### config.mk
export PLATFORM = ihp-sg13g2
export DESIGN_NAME = logic_unit_pipe_df
export DESIGN_NICKNAME = d
export VERILOG_FILES = /design/src/rtl/logic_unit_pipe_df.sv
export SDC_FILE = /design/constraint.sdc
export NUM_CORES = 1
export LEC_CHECK = 0
export ABC_AREA = 1
export BUFFER_PORTS_ARGS = -buffer_cell sg13g2_buf_4
export CORE_ASPECT_RATIO = 0.5
export CORE_MARGIN = 25
export CORE_UTILIZATION = 47
export DETAILED_ROUTE_END_ITERATION = 7
export PLACE_DENSITY = 0.71
export SLEW_MARGIN = 0
export SYNTH_ARGS = -nofsm -noshare
export SYNTH_HDL_FRONTEND = slang
export SYNTH_SLANG_ARGS = --single-unit
### constraint.sdc
create_clock -name clk -period 2.9 [get_ports clk]
set_input_delay 0.29 -clock clk [delete_from_list [all_inputs] [get_ports clk]]
set_output_delay 0.29 -clock clk [all_outputs]
set_load 0.03 [all_outputs]
### src/rtl/logic_unit_pipe_df.sv
// Two-stage pipelined bitwise logic unit with valid/ready handshakes on both sides
// and a wrapping count of delivered results.
module logic_unit_pipe_df #(
   parameter int unsigned WIDTH = 8,
   parameter int unsigned CNT_W = 16
) (
   input  logic             clk,
   input  logic             rst_n,
   input  logic             in_valid,
   output logic             in_ready,
   input  logic [2:0]       op,
   input  logic [WIDTH-1:0] a,
   input  logic [WIDTH-1:0] b,
   output logic             out_valid,
   input  logic             out_ready,
   output logic [WIDTH-1:0] y,
   output logic [CNT_W-1:0] count
);

   localparam logic [2:0] OpNot  = 3'b000;
   localparam logic [2:0] OpAnd  = 3'b001;
   localparam logic [2:0] OpOr   = 3'b010;
   localparam logic [2:0] OpXor  = 3'b011;
   localparam logic [2:0] OpNand = 3'b100;
   localparam logic [2:0] OpNor  = 3'b101;
   localparam logic [2:0] OpXnor = 3'b110;
   localparam logic [2:0] OpBuf  = 3'b111;

   logic             s1_valid_q;
   logic [2:0]       s1_op_q;
   logic [WIDTH-1:0] s1_a_q;
   logic [WIDTH-1:0] s1_b_q;
   logic             s2_valid_q;
   logic [WIDTH-1:0] s2_y_q;
   logic [CNT_W-1:0] count_q;

   logic             adv1;
   logic             adv2;
   logic             in_xfer;
   logic             out_xfer;
   logic [WIDTH-1:0] f_res;

   // Each stage may advance when it is empty or its successor is advancing.
   always_comb begin
      adv2     = !s2_valid_q || out_ready;
      adv1     = !s1_valid_q || adv2;
      in_xfer  = in_valid && adv1;
      out_xfer = s2_valid_q && out_ready;
   end

   always_comb begin
      f_res = '0;
      unique case (s1_op_q)
         OpNot:  f_res = ~s1_a_q;
         OpAnd:  f_res = s1_a_q & s1_b_q;
         OpOr:   f_res = s1_a_q | s1_b_q;
         OpXor:  f_res = s1_a_q ^ s1_b_q;
         OpNand: f_res = ~(s1_a_q & s1_b_q);
         OpNor:  f_res = ~(s1_a_q | s1_b_q);
         OpXnor: f_res = ~(s1_a_q ^ s1_b_q);
         OpBuf:  f_res = s1_a_q;
         default: f_res = '0;
      endcase
   end

   always_ff @(posedge clk or negedge rst_n) begin
      if (!rst_n) begin
         s1_valid_q <= 1'b0;
         s1_op_q    <= '0;
         s1_a_q     <= '0;
         s1_b_q     <= '0;
      end else if (adv1) begin
         s1_valid_q <= in_valid;
         if (in_xfer) begin
            s1_op_q <= op;
            s1_a_q  <= a;
            s1_b_q  <= b;
         end
      end
   end

   // y holds its last value when a bubble moves into S2.
   always_ff @(posedge clk or negedge rst_n) begin
      if (!rst_n) begin
         s2_valid_q <= 1'b0;
         s2_y_q     <= '0;
      end else if (adv2) begin
         s2_valid_q <= s1_valid_q;
         if (s1_valid_q) begin
            s2_y_q <= f_res;
         end
      end
   end

   always_ff @(posedge clk or negedge rst_n) begin
      if (!rst_n) begin
         count_q <= '0;
      end else if (out_xfer) begin
         count_q <= count_q + CNT_W'(1);
      end
   end

   assign in_ready  = adv1;
   assign out_valid = s2_valid_q;
   assign y         = s2_y_q;
   assign count     = count_q;

endmodule

Word-level counts from Yosys, hierarchy flattened
Index checks and enable logic that the tools add are counted.

word-level totals
  bits in registers = 45
  input port bits = 23
  output and inout bits = 26
  word-level logic and storage cells = 32

operators by class
  add/subtract/negate cells = 1
  equality and inequality tests = 7
  multiplexer cells = 1
  bitwise operators = 7
  reductions and logical operators = 9

operators with widths
  cell                                                                    count
  8-bit one-hot mux with 8 select lines                                   1
  8-bit NOT                                                               4
  16-bit by 1-bit adder with 16-bit output (second input constant)        1
  3-bit equality test (second input constant)                             4
  8-bit AND                                                               1
  8-bit bitwise OR                                                        1
  8-bit XOR                                                               1
  3-bit by 2-bit equality test with 1-bit output (second input constant)  2
  2-bit AND reduction                                                     2
  3-bit by 1-bit equality test with 1-bit output (second input constant)  1
  3-bit zero test                                                         1
  1-bit logical AND                                                       2
  1-bit zero test                                                         2
  1-bit logical OR                                                        2

Logic depth before layout (Yosys ltp)
Gate-level depths: netlist (run 1).

  word-level depth = 5
  mapped depth = 9
  gate-level depth less buffers = 9

Least setup slack after synthesis (run 1)
Ideal clock, no wire load.

  path kind = register to register
  start point = register count_q[1] (netlist: count[1])
  end point = register count_q[14] (netlist: count[14])
  setup time = 0.120 ns
  arrival time = 1.252 ns
  required time = 2.780 ns
  setup slack = 1.528 ns
  stages on the path, launching flop included = 10
  path buffers = 0
  period minus slack after synthesis = 1.372 ns
  path through = dfrbpq_1 nand2_2 nor3_2 nand4_1 nor3_2 nand4_1 nor3_2 nand2_1 nand2_1 nand2_1

between the ends
  longest elaborated chain between the ends = 1

ends and longest elaborated chain
  what                                      RTL line  source
  from (decl)                               35        logic [CNT_W-1:0] count_q;
  from (signal assigned)                    99        count_q <= count_q + CNT_W'(1);
  16-bit by 1-bit adder with 16-bit output  99

No other way between the ends.
A chain may end at the register's enable or synchronous reset.

Worst setup path after layout (run 1)
Same ends and word-level chain as after synthesis.

==> impl_metrics.py, run 1 <==
metrics = {
    "status": {
        "status": "finished, final reports clean",
    },
    "die": {
        "num_rows": 17,
        "num_io_pins": 49,
        "fp.dieW_um": 184.1,
        "die_h_um": 117.0,
        "taps": 0,
        "coreArea_um2": 8575,
        "fp.dieArea_um2": 21540,
        "initial_core_util_pct": 49.26,
    },
    "synth": {
        "synth_warnings": 1,
        "synth_cells": 277,
        "synth_area_leader_cell": "dfrbpq_1",
        "yosysUniqueCellTypes": 21,
        "muxShareOfSynthArea_pct": 3.866,
        "synth_comb_area_leader": "simple AND/OR/NAND/NOR gates",
        "ys_seq_area_share_pct": 52.20,
        "synth_simple_gate_area_share_pct": 20.45,
        "synth_fp_nets": 300,
        "synth_xor_area_share_pct": 3.437,
        "avgSynthCellArea_um2": 15.25,
        "syn_area_um2": 4224,
        "synth_area_leaders": "dfrbpq_1 (52%), a21oi_1 (6.2%), nand2_1 (5.7%)",
        "synth_top_area_share_pct": 52.20,
        "synth_compound_area_share_pct": 13.14,
        "synth_seq_cells": 45,
    },
    "worst_setup_path": {
        "critPathMaxStageDelay_ns": 0.25,
        "crit_slowest_cell": "dfrbpq_1",
        "critPathCaptureType": "flop",
        "cp.required_ns": 3.02,
        "crit_chain": "nand2_2 -> nor3_2 -> nand4_1 -> nor3_2 -> nand4_1 -> nor3_2 -> nand2_1 -> nand2_1 -> nand2_1",
        "path_class": "reg2reg",
        "worstSetupStartpointType": "flop",
        "worstPathArrival_ns": 1.53,
        "worst-path-max-fanout": 5,
    },
    "sta": {
        "tns_ns": 0,
        "max_freq_ghz": 0.7060,
        "fin_crit_sh_pct": 48.84,
        "drv_fanout": 0,
        "rsz0062_at_grt": "no",
        "finalSetupViolCount": 0,
        "worst_slew_pin_slew_ns": 0.5500,
        "slew_headroom_pct": 78.06,
        "slew_viol_final": 0,
        "period_needed_ns": 1.416,
        "hold_viol": 0,
        "clock_skew_ns": 0.005672,
    },
    "finish": {
        "diodes": 0,
        "drive_gt1_share_pct": 19.01,
        "finalNetCount": 364,
        "layout_commonest_cell": "buf_4",
        "utilization_pct": 59.52,
        "final_cell_mix": "buf_4 (57), inv_1 (46), dfrbpq_1 (45)",
        "areaGrowthSynthToFinish_pct": 20.83,
        "n_fill_cell": 457,
    },
    "detailed_routing": {
        "drt-initial-drc-count": 131,
        "drt-pass1-iter-count": 4,
        "drt_wl_total_um": 7717,
        "num_vias": 1951,
        "drtAntennaViolNets": 0,
        "via_per_inst": 5.705,
        "drc": 0,
        "wl_per_cell_um": 22.56,
    },
    "power": {
        "p_per_area_nw_per_um2": 341.7,
        "finalPower_mw": 1.744,
        "ir_worst_vdd_mv": 4.867,
        "p_leak_nw": 248.8,
    },
    "hold_path": {
        "hp-class": "in2reg",
    },
    "clock_tree": {
        "cts_buffers": 9,
        "cts_hold_buf": 0,
        "clock_sinks": 45,
        "clkTransAtPathRegs_ns": 0.05,
        "clockBufferDepth": 2,
        "root_buffer": "buf_4",
        "cts_tree": "done",
        "h-tree-depth": 3,
        "cts_setup_buffers": 0,
        "clock_latency_ns": 0.23,
        "cts_resized": 0,
    },
    "global_route": {
        "grt_pass1_wl_um": 12260,
        "track_usage_pct": 4.979,
        "grt_pass1_vias": 1946,
        "grt_overflow": 0,
        "grt_max_degree": 9,
        "antenna_found_initial": 0,
    },
    "placement": {
        "dp_hpwl_um": 6119,
        "globalplace.congestion": 0.4955,
        "io_buffers": 48,
    },
    "job": {
        "max_cap_viol_count": 0,
    },
}
==> worst paths after layout <==
| path | startpoint | endpoint | slack (ns) | cells past startpoint |
|---|---|---|---|---|
| setup / recovery | count[1] | count[14] | 1.48 | 9 |
| hold / removal | a[6] | s1_a_q[6] | 0.23 | 3 |
| setup reg to reg | count[1] | count[14] | 1.48 | 9 |
| hold reg to reg | count[15] | count[15] | 0.28 | 1 |
| max in group asynchronous | rst_n | count[9] | 2.11 | 3 |
| min in group asynchronous | rst_n | y[2] | 0.25 | 1 |
==> critical path, delay by kind of cell, from the launching register on <==
kind / cells / cell delay [ns]
flip-flops: 1 / 0.25
AND/OR/NAND/NOR: 9 / 1.06
==> state kept, by name, indices dropped and copies added, names as in the netlist <==
| register | flops |
|---|---|
| out_valid | 1 |
| s1_a_q | 8 |
| y | 8 |
| s1_op_q | 3 |
| s1_b_q | 8 |
| count | 16 |
| s1_valid_q | 1 |
==> cells by family after synthesis <==
| kind of cell | Yosys count |
|---|---|
| simple gates | 104 |
| compound gates | 58 |
| buf+inv | 51 |
| flops | 45 |
| xor+xnor | 10 |
| mux | 9 |
==> report_power, final <==
group	internal [mW]	switching, mW	total, mW
Clock	0.117	0.135	0.253
Sequential	0.994	0.0727	1.07
Combinational	0.188	0.237	0.425
Total	1.30	0.445	1.74
==> cell type report <==
type	count	area, um2	share of cell area [%]
Multi-Input combinational cell	181	1727	33.84
Timing Repair Buffer	59	776.6	15.22
Clock buffer	9	130.6	2.560
Inverter	45	248.6	4.870
Sequential cell	45	2205	43.19
Clock inverter	3	16.33	0.3199
==> stage by stage <==
stage	cells	cell area, um2	setup WS (ns)	hold WS, ns
after floorplan	277	4224	1.528	0.2753
after global placement	330	4957	1.431	0.2773
after detailed placement	330	4957	1.374	0.2765
after CTS	342	5104	1.464	0.2187
after global routing	342	5104	1.315	0.2084
final	342	5104	1.484	0.2320
==> layer usage <==
metal / part of all wire (%) / wire length, um / vias up / track usage, %
Metal1: - / - / 1069 / -
Metal2: 53 / 4104 / 837 / 12.52
Metal3: 45 / 3460 / 43 / 7.897
Metal4: 1.9 / 144 / 2 / 0
Metal5: 0.10 / 8 / - / 0
==> synthesized netlist by cell type, drive strengths merged <==
master / number
a22oi: 11
nor2b: 6
nand2b: 2
mux2: 9
nor3: 11
xnor2: 6
inv: 45
o21ai: 16
a21o: 1
nor2: 33
a221oi: 1
xor2: 4
a21oi: 29
nand3: 13
nand4: 4
nand2: 35
dfrbpq: 45
buf: 6
No activity file was read; power rests on OpenSTA's default activity.
==> run 2: changes to the inputs <==
- PLACE_DENSITY: 0.71 -> 0.73
- clock period: 2.9 -> 1.16 ns (I/O delays scaled with it)
==> run 2 against run 1 <==
- the run now ends with setup timing unresolved
- register-to-register slack lost 1.6 ns
- die area did not move
- global-route usage grew 0.58 points
- worst setup slack worse by 1.6 ns
- non-clock buffer count increased by 31
- first-iteration DRC count is 16% higher
- critical path depth is the same
- clock-buffer cell count is 4 higher
==> impl_metrics.py, run 2 (synthesized netlist as in run 1, its figures left out) <==
metrics = {
    "status": {
        "status": "complete, but fails checks",
        "violations": "setup timing",
    },
    "clock_tree": {
        "h-tree-depth": 3,
        "cts_tree": "done",
        "clkTransAtPathRegs_ns": 0.05,
        "root_buffer": "buf_4",
        "clockBufferDepth": 2,
        "clock_latency_ns": 0.23,
        "clock_sinks": 45,
        "cts_buffers": 9,
    },
    "die": {
        "num_rows": 17,
        "die_h_um": 117.0,
        "initial_core_util_pct": 49.26,
        "taps": 0,
        "fp.dieW_um": 184.1,
        "fp.dieArea_um2": 21540,
        "num_io_pins": 49,
        "coreArea_um2": 8575,
    },
    "power": {
        "p_seq_share_pct": 57.7,
        "ir_worst_vdd_mv": 9.860,
        "p_per_area_nw_per_um2": 836.3,
        "power.switching_mw": 1.190,
        "p_int_mw": 3.376,
        "finalPower_mw": 4.566,
        "sw_frac_of_total_pct": 26.06,
        "p_clk_share_pct": 15.3,
        "p_leak_nw": 227.0,
        "p_comb_share_pct": 27.0,
    },
    "finish": {
        "drive_gt1_share_pct": 23.34,
        "finalNetCount": 395,
        "areaGrowthSynthToFinish_pct": 29.25,
        "instances_no_fill": 377,
        "largest_register_ffs": 16,
        "layout_commonest_cell": "buf_4",
        "diodes": 0,
        "final_cell_mix": "buf_4 (58), inv_1 (43), dfrbpq_1 (40)",
        "utilization_pct": 63.67,
    },
    "sta": {
        "fin_crit_sh_pct": 110.2,
        "slew_headroom_pct": 89.92,
        "rsz0062_at_grt": "yes",
        "finalSetupViolCount": 7,
        "period_needed_ns": 1.279,
        "drv_fanout": 0,
        "fin_ws_ns": -0.1188,
        "max_freq_ghz": 0.7820,
        "slew_viol_final": 0,
        "clock_skew_ns": 0.008075,
        "hold_viol": 0,
        "fin_hold_ws_ns": 0.05576,
        "worst_slew_pin_slew_ns": 0.2527,
    },
    "placement": {
        "dp.cells": 351,
        "globalplace.congestion": 0.4939,
        "dp_hpwl_um": 6638,
        "dp_slack_ns": -0.06678,
        "io_buffers": 48,
    },
    "detailed_routing": {
        "drt-initial-drc-count": 152,
        "drtAntennaViolNets": 0,
        "num_vias": 2117,
        "drc": 0,
        "drt_wl_total_um": 8703,
        "wl_per_cell_um": 23.08,
        "drt-pass1-iter-count": 4,
        "via_per_inst": 5.615,
    },
    "worst_setup_path": {
        "crit_chain": "nand2_2 -> nor3_2 -> nand4_1 -> nor3_2 -> nand4_1 -> nor3_2 -> nand2_1 -> nand2_1 -> nand2_1",
        "crit_slowest_cell": "dfrbpq_2",
        "cp_top_family": "simple AND/OR/NAND/NOR gates",
        "cp.required_ns": 1.28,
        "worst-path-max-fanout": 4,
        "critPathMaxStageDelay_ns": 0.19,
        "critPathCaptureType": "flop",
        "worstSetupStartpointType": "flop",
        "worstPathArrival_ns": 1.40,
        "cp_num_buf_inv": 0,
        "path_class": "reg2reg",
    },
    "global_route": {
        "grt_pass1_wl_um": 13710,
        "grt_max_degree": 9,
        "grt_overflow": 0,
        "track_usage_pct": 5.561,
        "grt_pass1_vias": 2125,
        "antenna_found_initial": 0,
    },
    "job": {
        "max_cap_viol_count": 0,
    },
    "hold_path": {
        "hp-class": "in2reg",
    },
}
[run 2: layout make-up]
type,count,area (um2)
clock buffers,13,159.7
repair buffers,90,1072
fillers,454,3115
flip-flops and latches,45,2214
clock inverters,3,16.33
multi-input cells,181,1744
inverters,45,254.0
[run 2: worst reg2reg max path, stage by stage, from the launching register on]
cell and delay [ns]:
dfrbpq_2 0.19, nand2_2 0.05, nor3_2 0.10, nand4_1 0.15, nor3_2 0.15, nand4_1 0.18, nor3_2 0.17, nand2_1 0.08
nand2_1 0.05, nand2_1 0.04
[run 2: power by group through the flow]
stage | Combinational, mW | Sequential [mW] | Clock (mW)
2_1_floorplan | 0.442 | 2.87 | 0
4_1_cts | 1.22 | 2.64 | 0.713
5_1_grt | 1.35 | 2.67 | 0.779
6_report | 1.23 | 2.64 | 0.698
3_3_place_gp | 1.18 | 2.65 | 0
3_5_place_dp | 1.21 | 2.66 | 0
[run 2: per-layer routing]
| metal | GRT usage (%) | wire length (um) | vias to the layer above |
|---|---|---|---|
| Metal4 | 0 | 266 | 0 |
| Metal5 | 0 | 0 | - |
| Metal1 | - | - | 1140 |
| Metal2 | 14.96 | 4820 | 924 |
| Metal3 | 8.059 | 3615 | 53 |
[run 2: path summary, 6_finish.rpt]
path / endpoint / cells past startpoint / slack (ns) / from
max in group asynchronous: s1_op_q[0] / 3 / 0.67 / rst_n
min reg2reg: count[15] / 1 / 0.29 / count[15]
max: count[14] / 9 / -0.12 / count[0]
max reg2reg: count[14] / 9 / -0.12 / count[0]
min in group asynchronous: count[14] / 1 / 0.08 / rst_n
min: s1_a_q[3] / 3 / 0.06 / a[3]
[run 2: timing repair]
item,CTS,global route
setup buffers,11,7
gates resized for setup,3,5
hold buffers,0,0
setup endpoints to repair,2,12
pin swaps,2,6
[run 2: per-stage QoR]
stage          cell area (um2)   TNS, ns
3_3_place_gp              5180  -0.02177
5_1_grt                   5460    -1.279
6_report                  5460   -0.4459
2_1_floorplan             4235   -0.5185
4_1_cts                   5441  -0.06751
3_5_place_dp              5180   -0.1047
